==> src/rtl/rom_channel_arbiter.sv <==
`timescale 1ns/1ps
// rom_channel_arbiter
// Shares one slow external EPROM among NUM_CH client channels. Each channel
// keeps a one-entry cache (tag, tag_valid, data). A channel that is enabled and
// misses its cache requests an external access. Requests are served round-robin,
// one access of WAIT_CYCLES cycles at a time.
//
// Ports
//   clk_48m   in   sole clock, rising edge
//   rst_n     in   asynchronous active-low reset
//   ch_ce_n   in   [NUM_CH]         per-channel chip enable (active-low)
//   ch_oe_n   in   [NUM_CH]         per-channel output enable (active-low)
//   ch_addr   in   [NUM_CH*ADDR_W]  packed channel addresses
//   ch_data   out  [NUM_CH*DATA_W]  packed cached read data (registered)
//   ch_valid  out  [NUM_CH]         ch_data[i] matches the current ch_addr[i]
//   ext_addr  out  [CH_W+ADDR_W]    {channel index, channel address}
//   ext_cs_n  out  external chip select (active-low, registered)
//   ext_oe_n  out  external output enable (active-low, registered)
//   ext_data  in   [DATA_W]         external read data
//   busy      out  high while an external access is in progress
module rom_channel_arbiter #(
  parameter int NUM_CH      = 4,
  parameter int ADDR_W      = 15,
  parameter int DATA_W      = 8,
  parameter int WAIT_CYCLES = 3,
  localparam int CH_W       = (NUM_CH > 1) ? $clog2(NUM_CH) : 1
) (
  input  logic                     clk_48m,
  input  logic                     rst_n,
  input  logic [NUM_CH-1:0]        ch_ce_n,
  input  logic [NUM_CH-1:0]        ch_oe_n,
  input  logic [NUM_CH*ADDR_W-1:0] ch_addr,
  output logic [NUM_CH*DATA_W-1:0] ch_data,
  output logic [NUM_CH-1:0]        ch_valid,
  output logic [CH_W+ADDR_W-1:0]   ext_addr,
  output logic                     ext_cs_n,
  output logic                     ext_oe_n,
  input  logic [DATA_W-1:0]        ext_data,
  output logic                     busy
);

  typedef enum logic {
    ST_IDLE   = 1'b0,
    ST_ACCESS = 1'b1
  } state_t;

  localparam logic [3:0] CNT_LOAD = 4'(WAIT_CYCLES - 1);

  state_t                     state_r;
  state_t                     state_nxt_s;
  logic                       busy_r;
  logic [CH_W-1:0]            grant_r;
  logic [CH_W-1:0]            last_r;
  logic [3:0]                 cnt_r;
  logic [ADDR_W-1:0]          tag_r [NUM_CH];
  logic [NUM_CH-1:0]          tag_valid_r;
  logic [NUM_CH*DATA_W-1:0]   data_r;
  logic [CH_W+ADDR_W-1:0]     ext_addr_r;
  logic                       ext_cs_n_r;
  logic                       ext_oe_n_r;

  logic [NUM_CH-1:0]          hit_s;
  logic [NUM_CH-1:0]          req_s;
  logic                       pick_vld_s;
  logic [CH_W-1:0]            pick_s;
  logic [CH_W-1:0]            idx_s;
  logic [ADDR_W-1:0]          pick_addr_s;

  assign ch_data  = data_r;
  assign ext_addr = ext_addr_r;
  assign ext_cs_n = ext_cs_n_r;
  assign ext_oe_n = ext_oe_n_r;
  assign busy     = busy_r;

  // Cache hit, request and valid decode per channel.
  always_comb begin
    hit_s    = '0;
    req_s    = '0;
    ch_valid = '0;
    for (int i = 0; i < NUM_CH; i++) begin
      hit_s[i]    = tag_valid_r[i] & (ch_addr[i*ADDR_W +: ADDR_W] == tag_r[i]);
      req_s[i]    = ~ch_ce_n[i] & ~ch_oe_n[i] & ~hit_s[i];
      // The channel being refilled never shows valid while its access runs.
      ch_valid[i] = hit_s[i] & ~(busy_r & (grant_r == CH_W'(i)));
    end
  end

  // Round-robin pick: first requester after the last granted channel, wrapping.
  always_comb begin
    pick_vld_s = 1'b0;
    pick_s     = '0;
    idx_s      = '0;
    for (int k = 1; k <= NUM_CH; k++) begin
      idx_s = CH_W'((int'(last_r) + k) % NUM_CH);
      if (!pick_vld_s && req_s[idx_s]) begin
        pick_vld_s = 1'b1;
        pick_s     = idx_s;
      end else begin
        pick_vld_s = pick_vld_s;
      end
    end
    pick_addr_s = ch_addr[int'(pick_s)*ADDR_W +: ADDR_W];
  end

  // Next-state logic.
  always_comb begin
    state_nxt_s = state_r;
    case (state_r)
      ST_IDLE: begin
        if (pick_vld_s) begin
          state_nxt_s = ST_ACCESS;
        end else begin
          state_nxt_s = ST_IDLE;
        end
      end
      ST_ACCESS: begin
        if (cnt_r == 4'd0) begin
          state_nxt_s = ST_IDLE;
        end else begin
          state_nxt_s = ST_ACCESS;
        end
      end
      default: state_nxt_s = ST_IDLE;
    endcase
  end

  // State register and busy flag.
  always_ff @(posedge clk_48m or negedge rst_n) begin
    if (!rst_n) begin
      state_r <= ST_IDLE;
      busy_r  <= 1'b0;
    end else begin
      state_r <= state_nxt_s;
      busy_r  <= (state_nxt_s == ST_ACCESS);
    end
  end

  // Grant bookkeeping, external bus drive, wait counter and cache update.
  always_ff @(posedge clk_48m or negedge rst_n) begin
    if (!rst_n) begin
      grant_r     <= '0;
      last_r      <= CH_W'(NUM_CH - 1);
      cnt_r       <= 4'd0;
      tag_valid_r <= '0;
      data_r      <= '1;
      ext_addr_r  <= '0;
      ext_cs_n_r  <= 1'b1;
      ext_oe_n_r  <= 1'b1;
      for (int i = 0; i < NUM_CH; i++) begin
        tag_r[i] <= '0;
      end
    end else begin
      case (state_r)
        ST_IDLE: begin
          if (pick_vld_s) begin
            grant_r        <= pick_s;
            last_r         <= pick_s;
            tag_r[pick_s]  <= pick_addr_s;
            ext_addr_r     <= {pick_s, pick_addr_s};
            cnt_r          <= CNT_LOAD;
            ext_cs_n_r     <= 1'b0;
            ext_oe_n_r     <= 1'b0;
          end else begin
            ext_cs_n_r <= 1'b1;
            ext_oe_n_r <= 1'b1;
          end
        end
        ST_ACCESS: begin
          // ext_data is only trusted on the final access edge.
          if (cnt_r == 4'd0) begin
            data_r[int'(grant_r)*DATA_W +: DATA_W] <= ext_data;
            tag_valid_r[grant_r]                   <= 1'b1;
            ext_cs_n_r                             <= 1'b1;
            ext_oe_n_r                             <= 1'b1;
          end else begin
            cnt_r <= cnt_r - 4'd1;
          end
        end
        default: begin
          ext_cs_n_r <= 1'b1;
          ext_oe_n_r <= 1'b1;
        end
      endcase
    end
  end

endmodule

==> config.mk <==
export PLATFORM = ihp-sg13g2
export DESIGN_NAME = rom_channel_arbiter
export DESIGN_NICKNAME = d
export VERILOG_FILES = /design/src/rtl/rom_channel_arbiter.sv
export SDC_FILE = /design/constraint.sdc
export NUM_CORES = 1
export LEC_CHECK = 0
export BUFFER_PORTS_ARGS = -buffer_cell sg13g2_buf_2
export CORE_MARGIN = 20
export CORE_UTILIZATION = 50
export DETAILED_ROUTE_END_ITERATION = 16
export GPL_ROUTABILITY_DRIVEN = 0
export MAX_ROUTING_LAYER = Metal4
export PLACE_DENSITY = 0.78
export SLEW_MARGIN = 20
export SYNTH_ARGS = -nofsm -noshare
export SYNTH_HDL_FRONTEND = slang
export SYNTH_SLANG_ARGS = --single-unit
==> constraint.sdc <==
create_clock -name clk_48m -period 2 [get_ports clk_48m]
set_input_delay 0.4 -clock clk_48m [delete_from_list [all_inputs] [get_ports clk_48m]]
set_output_delay 0.4 -clock clk_48m [all_outputs]
set_load 0.01 [all_outputs]
==> results of run 1 <==
-- per-layer routing --
layer | GRT usage | up-vias | part of all wire | wire [um]
Metal3 | 0.1564 | 209 | 0.43 | 11770
Metal2 | 0.2502 | 2591 | 0.52 | 14120
Metal4 | 0.008037 | 0 | 0.055 | 1507
Metal1 | - | 2745 | - | -
Metal5 | - | - | 0 | 0
-- how the worst max path moves through the flow --
stage,cells after the start,slack [ps],endpoint
3_5_place_dp,11,-250,ext_addr[9]
5_1_grt,12,-60,ext_addr[9]
4_1_cts,10,10,ext_addr[9]
3_3_place_gp,13,-220,ext_addr[7]
2_1_floorplan,12,9,tag_r[22]
6_report,12,60,tag_r[40]
-- logic make-up (layout without fill, tap and decap cells) --
| family | count (synthesis) | in the layout | synth area share |
|---|---|---|---|
| and+or+nand+nor | 144 | 144 | 0.1235 |
| DFF | 121 | 121 | 0.5281 |
| buffers and inverters | 106 | 417 | 0.06772 |
| AOI/OAI and AO/OA | 84 | 84 | 0.07902 |
| muxes | 76 | 76 | 0.1228 |
| xor gates and xnor gates | 61 | 61 | 0.07888 |
-- worst reg2reg max path: stages, from the launching register on --
cell and delay [ps]:
dfrbpq_1 180, xnor2_1 110, nand4_1 220, buf_1 130, nor4_2 190, nor3_2 90, or3_1 190, a221oi_1 170
buf_2 130, buf_1 80, nand2_2 80, buf_4 110, mux2_1 140
-- registers in the layout (all words and copies together) (netlist names) --
signal,cells
tag_r,60
ext_addr,15
grant_r,2
ext_cs_n,1
cnt_r,4
tag_valid_r,4
ch_data,32
busy,1
last_r,2
-- timing repair --
item / in CTS / in global routing
pin swaps: 1 / 23
setup endpoints to repair: 1 / 68
hold buffers: 0 / 0
setup buffers: 0 / 12
gates resized for setup: 2 / 30
-- power groups by stage --
stage	Clock, mW	Combinational, mW	Sequential, mW
6_report	3.31	2.66	5.30
5_1_grt	3.44	2.90	5.39
4_1_cts	3.32	2.60	5.30
3_5_place_dp	0	2.55	5.30
3_3_place_gp	0	2.46	5.26
2_1_floorplan	0	1.60	5.16
-- cells in the final DEF (no fill, tap or decap), drive strengths merged, types with 3 or more instances in the layout --
master	count
dfrbpq	121
buf	340
nand2b	5
nor2	43
nand4	13
nor3	3
xnor2	36
nand3	18
a21o	3
nor4	11
mux2	76
inv	77
a221oi	17
or2	3
xor2	25
a22oi	6
and4	17
a21oi	37
nand2	22
o21ai	21
-- area by class of cell --
cell class                      count  area, sq um  area share
Clock buffer                       49         1504      0.1001
Clock inverter                      7        38.10    0.002535
Inverter                           70        381.0     0.02535
Multi-Input combinational cell    365         4585      0.3050
Sequential cell                   121         5933      0.3947
Timing Repair Buffer              291         2589      0.1723
-- through the flow --
step | setup slack [ps] | cell area, sq um | setup TNS, ps
finish | 59.40 | 15030 | 0
global route | -64.97 | 15030 | -812.2
CTS | 13.01 | 14830 | 0
detailed placement | -253.7 | 13270 | -12010
global placement | -221.2 | 13270 | -10410
floorplan | 8.503 | 11270 | 0
==> summary.md, run 1 <==
| Metric | Value |
|---|---|
| DRC Markers | 0 |
| Initial Utilization | 0.5235 |
| Num CTS Buffers | 49 |
| Most common cell in the synthesized netlist | dfrbpq_1 |
| Final hold violations | 0 |
| Final WL | between 20000 and 30000 um |
| PwrDens | 749.5 nW/um^2 |
| Reg2reg path depth | 12 |
| Switch Pwr | about 2.7 mW |
| Synth Cell Area | 11230 sq um |
| Fin Clk Skew | 6.412 ps |
| CTS root buf | buf_8 |
| Skew-Pair Late Insertion Delay | 360 ps |
| Clock share of power | 0.293 |
| Pint | 8.556 mW |
| Max_cap viols | 0 |
| PortBufs | 133 |
| Register-to-Register Setup Slack | 60 ps |
| Min-Delay Path Class | in -> reg |
| Final cycle utilization of the critical path | 0.9703 |
| Rows | 38 |
| Capturing point of the worst reg2reg path | tag_r[40] |
| RSZ-0062 raised after global routing | true |
| Slowest stage cell on the critical path | nand4_1 |
| Synth top area cells | dfrbpq_1 (53%), mux2_1 (12%), xnor2_1 (4.7%), inv_1 (3.4%), xor2_1 (3.2%) |
| Syn nets | 670 |
| Final setup viols | 0 |
| Outcome | complete, but fails checks |
| ANT nets after route | 0 |
| Total GRT Usage | 0.1399 |
| N_diodes | 0 |
| CTS sink cnt | 121 |
| CTS tree | done |
| Synthesized area per cell | 18.96 sq um |
| CP bufs+invs | 4 |
| CP max stage delay | 210 ps |
| VDD IR max | 9813 uV |
| H-tree Lvls | 5 |
| Synth warn | 1 |
| Req. time, crit path | 2240 ps |
| Vias/cell | 6.141 |
| Register share of total power | 0.470 |
| Initial DRC count | 314 |
| Share of cells above drive strength 1 | 0.2658 |
| Cells after synthesis | 592 |
| Chip Width | around 190 um |
| Reg2Reg Launch Point | tag_r[3] |
| Max Clock Freq | ~520 MHz |
| Clock slew seen by the registers of the worst setup and hold paths | 20 ps |
| Largest net degree at the start of global routing | 17 |
| Slew headroom | 0.7728 |
| Top Family by Delay on Critical Path | simple AND/OR/NAND/NOR gates |
| Crit path top cell by count | buf_1 |
| CP arrival | 2180 ps |
| Ports | ~130 |
| Placed Instances | about 840 |
| Fill cell count | 935 |
| Crit-path max FO | 6 |
| Vias in the first global route | 5747 |
| Vias | 5545 |
| Final Power | 11.27 mW |
| Worst slew pin tran | 569.8 ps |
| Crit Path Class | reg -> reg |
| Worst hold path depth | 2 |
| Startpoint types | register |
| Non-filler cells, final | approximately 900 |
| Die area | 36040 sq um |
| Core area | 21440 sq um |
| Failing checks | fanout limit |
| Final hold slack | 205.4 ps |
| GR Overflow Total | 0 |
| Share of the synthesized area in the top cell type | 0.5281 |
| Unique cell type count in the Yosys netlist | 32 |
| Predominant post-synthesis flop cell | dfrbpq_1 |
| Detailed-route wire length per cell | a little over 30 um |
| Most common library cells after synthesis | dfrbpq_1 (121), mux2_1 (76), inv_1 (70) |
| Minimum clock period | between 1500 and 2000 ps |
| Sequential share of the synthesized area | 0.5281 |
| Critical path, cell by cell | xnor2_1, nand4_1, buf_1, nor4_2, nor3_2, or3_1, a221oi_1, buf_2, buf_1, nand2_2, buf_4, mux2_1 |
| Drt pass-1 iters | 5 |
| N_taps | 0 |
| Die height | 189.8 um |
| Sw Ratio | 0.2405 |
| HP Start | ext_data[3] |
| LEAKAGE | between 500 and 600 nW |
| Final Util | 0.7010 |
| Final nets | 976 |
| Setup crit end kind | register |
| Worst Hold Endpoint | ch_data[3] |
| Area growth from synthesis to final layout | 33.89% |
| Pins Over Slew Limit | 0 |
| Crit path launch | tag_r[3] |
| HPWL after DPL | 21510 um |
| Synthesized flop and latch total | 121 |
| First-pass GRT wire length | 41310 um |
| Logic pwr share | 0.236 |
| Max Root-Sink Buffers | 3 |
| Pins over their fanout limit | 1 |
| Largest area contributor in the netlist | dfrbpq_1 |
| Initial antenna violation count | 0 |
No activity file was read; power rests on OpenSTA's default activity.
==> run 2, diff against run 1 <==
- CELL_PAD_IN_SITES_DETAIL_PLACEMENT: unset -> 1
- CELL_PAD_IN_SITES_GLOBAL_PLACEMENT: unset -> 1
- CORE_UTILIZATION: 50 -> 41
- clock period: 2 -> 1.6 ns (I/O delays scaled with it)
==> run 2 against run 1 <==
Net effect: the flow finishes with violations (fanout limit, setup timing); flip-flop and latch count is the same; clock power grew 27%; sequential share of layout area shrank 2.3 points; wire length grew 27%; fmax shrank 8.1%; count of clock-buffer cells in the layout is the same; critical path depth is the same; critical path type unchanged.
==> summary.md, run 2 (synthesized netlist as in run 1, its figures left out) <==
| Metric | Value |
|---|---|
| Outcome | complete, but fails checks (unchanged) |
| Failing checks | fanout limit, setup timing (was fanout limit) |
| Crit path launch | tag_r[22] (was tag_r[3]) |
| Max reg flops | 60 (unchanged) |
| PortBufs | 133 (unchanged) |
| Chip Width | 205.5 um (was 189.8 um) |
| GR Overflow Total | 0 (unchanged) |
| CTS root buf | buf_8 (unchanged) |
| Setup TNS | -33790 ps (was 0 ps) |
| Placed Area | 13750 sq um (was 13270 sq um) |
| Share of cells above drive strength 1 | 0.2901 (was 0.2658) |
| Clock share of power | 0.281 (was 0.293) |
| Largest net degree at the start of global routing | 17 (unchanged) |
| Num CTS Buffers | 49 (unchanged) |
| Metal3 WL | 13830 um (was 11770 um) |
| Place WS | -590.3 ps (was -253.7 ps) |
| Crit-path max FO | 6 (unchanged) |
| Max Clock Freq | 473.8 MHz (was 515.3 MHz) |
| Final Power | 14.92 mW (was 11.27 mW) |
| HP Start | ext_data[6] (was ext_data[3]) |
| Final cycle utilization of the critical path | 1.319 (was 0.9703) |
| ANT nets after route | 0 (unchanged) |
| Ports | 134 (unchanged) |
| Critical path, cell by cell | xor2_1, nor4_2, nand4_1, buf_4, a221oi_1, o21ai_1, nand3_1, buf_1, buf_8, buf_1, a21oi_1, a221oi_1 (was xnor2_1, nand4_1, buf_1, nor4_2, nor3_2, or3_1, a221oi_1, buf_2, buf_1, nand2_2, buf_4, mux2_1) |
| Drt pass-1 iters | 4 (was 5) |
| Max Root-Sink Buffers | 3 (unchanged) |
| Reg2Reg Launch Point | tag_r[22] (was tag_r[3]) |
| Finished Cell Area | 16030 sq um (was 15030 sq um) |
| Vias in the first global route | 6510 (was 5747) |
| First-pass GRT wire length | 49410 um (was 41310 um) |
| Final hold violations | 0 (unchanged) |
| Final WL | 34690 um (was 27410 um) |
| Skew-Pair Late Insertion Delay | 370 ps (was 360 ps) |
| Metal2 Routed Length | 18290 um (was 14120 um) |
| Initial DRC count | 380 (was 314) |
| Rows | 43 (was 38) |
| Total GRT Usage | 0.1460 (was 0.1399) |
| Max_cap viols | 0 (unchanged) |
| VDD IR max | 13750 uV (was 9813 uV) |
| DRC Markers | 0 (unchanged) |
| Vias | 6225 (was 5545) |
| Slowest stage cell on the critical path | a221oi_1 (was nand4_1) |
| RSZ-0062 raised after global routing | true (unchanged) |
| CP max stage delay | 220 ps (was 210 ps) |
| Min-Delay Path Class | in -> reg (unchanged) |
| Most frequent cells in the layout | buf_1 (181), buf_2 (159), dfrbpq_1 (106) (was buf_2 (155), buf_1 (119), dfrbpq_1 (118)) |
| Area growth from synthesis to final layout | 42.83% (was 33.89%) |
| Worst slew pin tran | 353.4 ps (was 569.8 ps) |
| Vias/cell | 6.313 (was 6.141) |
| Clock slew seen by the registers of the worst setup and hold paths | 20 ps (about the same) |
| Initial Utilization | 0.4183 (was 0.5235) |
| N_taps | 0 (unchanged) |
| Slew headroom | 0.8590 (was 0.7728) |
| Post-route worst setup slack | -510.6 ps (was 59.40 ps) |
| Crit Path Class | reg -> reg (unchanged) |
| Commonest non-fill, non-tap cell in the layout | buf_1 (was buf_2) |
| Core area | 26840 sq um (was 21440 sq um) |
| CP bufs+invs | 4 (unchanged) |
| Pins over their fanout limit | 1 (unchanged) |
| Req. time, crit path | 1810 ps (was 2240 ps) |
| Multi-input logic area | 4639 sq um (was 4585 sq um) |
| Routed Metal4 length | 2567 um (was 1507 um) |
| Die height | 205.5 um (was 189.8 um) |
| FF/Latch Area | 5955 sq um (was 5933 sq um) |
| Die area | 42220 sq um (was 36040 sq um) |
| Sw Ratio | 0.2561 (was 0.2405) |
| H-tree Lvls | 5 (unchanged) |
| Fill cell count | 1718 (was 935) |
| Final setup viols | 89 (was 0) |
| Logic pwr share | 0.272 (was 0.236) |
| Minimum clock period | 2111 ps (was 1941 ps) |
| Hold buffers post-CTS | 0 (unchanged) |
| Initial antenna violation count | 0 (unchanged) |
| Final nets | 1059 (was 976) |
| Pins Over Slew Limit | 0 (unchanged) |
| Detailed-route wire length per cell | 35.18 um (was 30.35 um) |
| HPWL after DPL | 24430 um (was 21510 um) |
| CP arrival | 2320 ps (was 2180 ps) |
| Pint | 11.10 mW (was 8.556 mW) |
| CTS sink cnt | 121 (unchanged) |
| Top reg by flops | tag_r (unchanged) |
| Register share of total power | 0.447 (was 0.470) |
| Final hold slack | 135.1 ps (was 205.4 ps) |
| Fin Clk Skew | 7.168 ps (was 6.412 ps) |
| Setup crit end kind | register (unchanged) |
| Switch Pwr | 3.820 mW (was 2.709 mW) |
| PwrDens | 930.4 nW/um^2 (was 749.5 nW/um^2) |
| Top Family by Delay on Critical Path | compound AO/OA/AOI/OAI gates (was simple AND/OR/NAND/NOR gates) |
| N_diodes | 0 (unchanged) |
| CTS tree | done (unchanged) |
| LEAKAGE | 701.3 nW (was 533.5 nW) |
| Startpoint types | register (unchanged) |
[run 2: cell count changes in the layout (fill, tap and decap cells not counted), sizes merged]
| cell | delta |
|---|---|
| buf | +83 |
[run 2: stage by stage]
stage / std cells / utilization
finish: 986 / 0.5974
global route: 986 / 0.5974
CTS: 971 / 0.5843
detailed placement: 903 / 0.5122
global placement: 903 / 0.5122
floorplan: 592 / -
[run 2: path summary, 6_finish.rpt]
check	to	slack (ps)	depth (start not counted)
max in group asynchronous	tag_r[27]	800	3
setup / recovery	ext_addr[7]	-510	12
hold reg to reg	ch_data[12]	280	2
setup reg to reg	ext_addr[7]	-510	12
hold / removal	ch_data[22]	140	2
min in group asynchronous	tag_r[54]	340	2
[run 2: power by group through the flow]
stage	Sequential (mW)	Clock [mW]	Combinational, mW
floorplan	6.45	0	2.03
global placement	6.55	0	3.34
detailed placement	6.62	0	3.53
CTS	6.64	4.19	3.75
global route	6.78	4.36	4.38
finish	6.67	4.19	4.05
[run 2: layout make-up]
class / instances / share of cell area
clock buffers: 49 / 0.09381
clock inverters: 7 / 0.002376
inverters: 70 / 0.02376
multi-input cells: 365 / 0.2894
flip-flops and latches: 121 / 0.3714
repair buffers: 374 / 0.2193
[run 2: timing repair]
item | in CTS | in global routing
pin swaps | 36 | 29
resized for setup | 54 | 45
endpoints found under the setup margin | 89 | 89
setup buffers | 15 | 19
cloned | 0 | 0
[run 2: worst register-to-register path, stage delays in order, from the launching register on]
cell and delay, ps:
dfrbpq_1 190, xor2_1 130, nor4_2 180, nand4_1 170
buf_4 130, a221oi_1 220, o21ai_1 160, nand3_1 130
buf_1 120, buf_8 90, buf_1 130, a21oi_1 110
a221oi_1 170
[run 2: metal layers]
layer	GRT usage	part of all wire
Metal5	-	0
Metal3	0.1499	0.40
Metal2	0.2768	0.53
Metal4	0.01002	0.074
==> run 3, diff against run 2 <==
- PLACE_DENSITY: 0.78 -> 0.83
==> run 3 against run 2 <==
Net effect: the flow still finishes with violations (fanout limit, setup timing); fmax is 0.52% lower; global-route usage is 0.73 points higher; clock power is 1% higher; die area stayed put; combinational power is 3% higher; power is 1.3% higher; count of clock-buffer cells in the layout stayed put; core utilization is 0.054 points higher; wire length is 3.4% higher; critical path type unchanged.
==> summary.md, run 3 (synthesized netlist as in run 1, its figures left out) <==
| Metric | Value |
|---|---|
| Fin Clk Skew | 11.16 ps (was 7.168 ps) |
| Top Metal Used | Metal4 (unchanged) |
| ANT nets after route | 0 (unchanged) |
| Place WS | -598.8 ps (was -590.3 ps) |
| Setup crit end kind | register (unchanged) |
| Vias in the first global route | 6520 (was 6510) |
| H-tree Lvls | 5 (unchanged) |
| Crit path top cell by count | nor4_2 |
| Req. time, crit path | 1840 ps (was 1810 ps) |
| PortBufs | 133 (unchanged) |
| Switch Pwr | 3.957 mW (was 3.820 mW) |
| Final cycle utilization of the critical path | 1.326 (was 1.319) |
| Sw Ratio | 0.2619 (was 0.2561) |
| Ports | 134 (unchanged) |
| Drt pass-1 iters | 4 (unchanged) |
| CP arrival | 2370 ps (was 2320 ps) |
| LEAKAGE | 698.7 nW (was 701.3 nW) |
| CP max stage delay | 260 ps (was 220 ps) |
| Top reg by flops | tag_r (unchanged) |
| Max Clock Freq | 471.3 MHz (was 473.8 MHz) |
| Outcome | complete, but fails checks (unchanged) |
| Worst Hold Endpoint | ch_data[6] (was ch_data[22]) |
| Final hold slack | 127.0 ps (was 135.1 ps) |
| Max Root-Sink Buffers | 3 (unchanged) |
| Fill cell count | 1722 (was 1718) |
| First-pass GRT wire length | 51350 um (was 49410 um) |
| Reg2reg path depth | 11 (was 12) |
| Detailed-route wire length per cell | 36.50 um (was 35.18 um) |
| Min-Delay Path Class | in -> reg (unchanged) |
| Initial Utilization | 0.4183 (unchanged) |
| Slew headroom | 0.8713 (was 0.8590) |
| PwrDens | 941.6 nW/um^2 (was 930.4 nW/um^2) |
| Final Power | 15.11 mW (was 14.92 mW) |
| CTS sink cnt | 121 (unchanged) |
| Failing checks | fanout limit, setup timing (unchanged) |
| Max_cap viols | 0 (unchanged) |
| Die height | 205.5 um (unchanged) |
| Top Family by Delay on Critical Path | simple AND/OR/NAND/NOR gates (was compound AO/OA/AOI/OAI gates) |
| Area growth from synthesis to final layout | 42.96% (was 42.83%) |
| Clock share of power | 0.280 (was 0.281) |
| Register share of total power | 0.443 (was 0.447) |
| Logic pwr share | 0.277 (was 0.272) |
| HP Start | ext_data[6] (unchanged) |
| CTS tree | done (unchanged) |
| Critical path, cell by cell | xnor2_1, nand4_1, nor4_2, nor4_2, o21ai_1, nand3_1, buf_8, buf_16, nor2b_2, buf_2, mux2_1 (was xor2_1, nor4_2, nand4_1, buf_4, a221oi_1, o21ai_1, nand3_1, buf_1, buf_8, buf_1, a21oi_1, a221oi_1) |
| FF/Latch Area | 5953 sq um (was 5955 sq um) |
| DRC Markers | 0 (unchanged) |
| Share of cells above drive strength 1 | 0.2899 (was 0.2901) |
| Core area | 26840 sq um (unchanged) |
| Initial antenna violation count | 0 (unchanged) |
| Metal2 Routed Length | 19250 um (was 18290 um) |
| CTS root buf | buf_8 (unchanged) |
| Final hold violations | 0 (unchanged) |
| Largest net degree at the start of global routing | 17 (unchanged) |
| Worst slew pin tran | 322.7 ps (was 353.4 ps) |
| Setup TNS | -38540 ps (was -33790 ps) |
| Skew-Pair Late Insertion Delay | 380 ps (was 370 ps) |
| GR Overflow Total | 0 (unchanged) |
| Num CTS Buffers | 49 (unchanged) |
| RSZ-0062 raised after global routing | true (unchanged) |
| Multi-input logic area | 4696 sq um (was 4639 sq um) |
| Routed Metal4 length | 2084 um (was 2567 um) |
| CP bufs+invs | 3 (was 4) |
| Startpoint types | register (unchanged) |
| Pint | 11.15 mW (was 11.10 mW) |
| Rows | 43 (unchanged) |
| Reg2Reg Launch Point | tag_r[30] (was tag_r[22]) |
| N_diodes | 0 (unchanged) |
| Die area | 42220 sq um (unchanged) |
| Worst hold path depth | 2 (unchanged) |
| Final nets | 1056 (was 1059) |
| N_taps | 0 (unchanged) |
| Register-to-Register Setup Slack | -520 ps (was -510 ps) |
| Metal3 WL | 14550 um (was 13830 um) |
| Vias/cell | 6.410 (was 6.313) |
| Final setup viols | 89 (unchanged) |
| Pins over their fanout limit | 1 (unchanged) |
| Pins Over Slew Limit | 0 (unchanged) |
| Post-route worst setup slack | -521.7 ps (was -510.6 ps) |
| Initial DRC count | 503 (was 380) |
| Total GRT Usage | 0.1533 (was 0.1460) |
| Slowest stage cell on the critical path | nand4_1 (was a221oi_1) |
| Final WL | 35880 um (was 34690 um) |
| CP Depth | 11 (was 12) |
| Vias | 6301 (was 6225) |
| Clock slew seen by the registers of the worst setup and hold paths | 20 ps (about the same) |
| Capturing point of the worst reg2reg path | tag_r[28] (was ext_addr[7]) |
| HPWL after DPL | 24800 um (was 24430 um) |
| Crit-path max FO | 8 (was 6) |
| Commonest non-fill, non-tap cell in the layout | buf_1 (unchanged) |
| Hold buffers post-CTS | 0 (unchanged) |
| Most frequent cells in the layout | buf_1 (182), buf_2 (155), dfrbpq_1 (107) (was buf_1 (181), buf_2 (159), dfrbpq_1 (106)) |
| VDD IR max | 10310 uV (was 13750 uV) |
| Max reg flops | 60 (unchanged) |
| Chip Width | 205.5 um (unchanged) |
| Minimum clock period | 2122 ps (was 2111 ps) |
| Crit Path Class | reg -> reg (unchanged) |
-- run 3: changes by cell type in the layout (fill, tap and decap cells not counted), sizes merged --
cell / before / now
buf: 423 / 420
-- run 3: final cells by class --
cell class                 count  share of cell area
sequential                   121              0.3709
clock buffer                  49             0.09373
inverter                      70             0.02374
timing repair buffer         371              0.2166
multi-input combinational    365              0.2926
clock inverter                 7            0.002374
-- run 3: what timing repair did --
action                     in CTS  in global routing
pin swaps                      45                 33
resized for setup              59                 37
setup buffers                  19                 15
setup endpoints to repair      89                 89
-- run 3: metal layers --
| metal | vias to the layer above | GRT usage |
|---|---|---|
| Metal1 | 2909 | - |
| Metal2 | 3145 | 0.2934 |
| Metal3 | 247 | 0.1546 |
| Metal4 | 0 | 0.01140 |
| Metal5 | - | - |
-- run 3: power by group through the flow --
| stage | combinational [mW] | clock [mW] | sequential [mW] |
|---|---|---|---|
| CTS | 3.86 | 4.19 | 6.64 |
| finish | 4.19 | 4.23 | 6.70 |
| global route | 4.47 | 4.40 | 6.78 |
| floorplan | 2.03 | 0 | 6.45 |
| detailed placement | 3.54 | 0 | 6.63 |
| global placement | 3.33 | 0 | 6.55 |
-- run 3: worst max-delay path by stage --
stage	start	end	slack, ps
global route	tag_r[38]	tag_r[26]	-600
global placement	ch_addr[31]	ext_addr[10]	-490
finish	tag_r[30]	tag_r[28]	-520
detailed placement	ch_addr[52]	tag_r[28]	-600
CTS	tag_r[19]	ext_addr[4]	-350
floorplan	ch_addr[9]	tag_r[22]	-310
-- run 3: worst reg2reg max path, stage by stage (launching register included) --
cell and delay (ps):
dfrbpq_1 210, xnor2_1 120, nand4_1 260, nor4_2 230, nor4_2 80, o21ai_1 190, nand3_1 260, buf_8 150
buf_16 80, nor2b_2 80, buf_2 140, mux2_1 200
-- run 3: per-stage QoR --
| step | util | cells | area, sq um |
|---|---|---|---|
| after detailed placement | 0.5121 | 900 | 13740 |
| final | 0.5980 | 983 | 16050 |
| after CTS | 0.5882 | 973 | 15790 |
| after global routing | 0.5980 | 983 | 16050 |
| after floorplan | - | 592 | 11330 |
| after global placement | 0.5121 | 900 | 13740 |
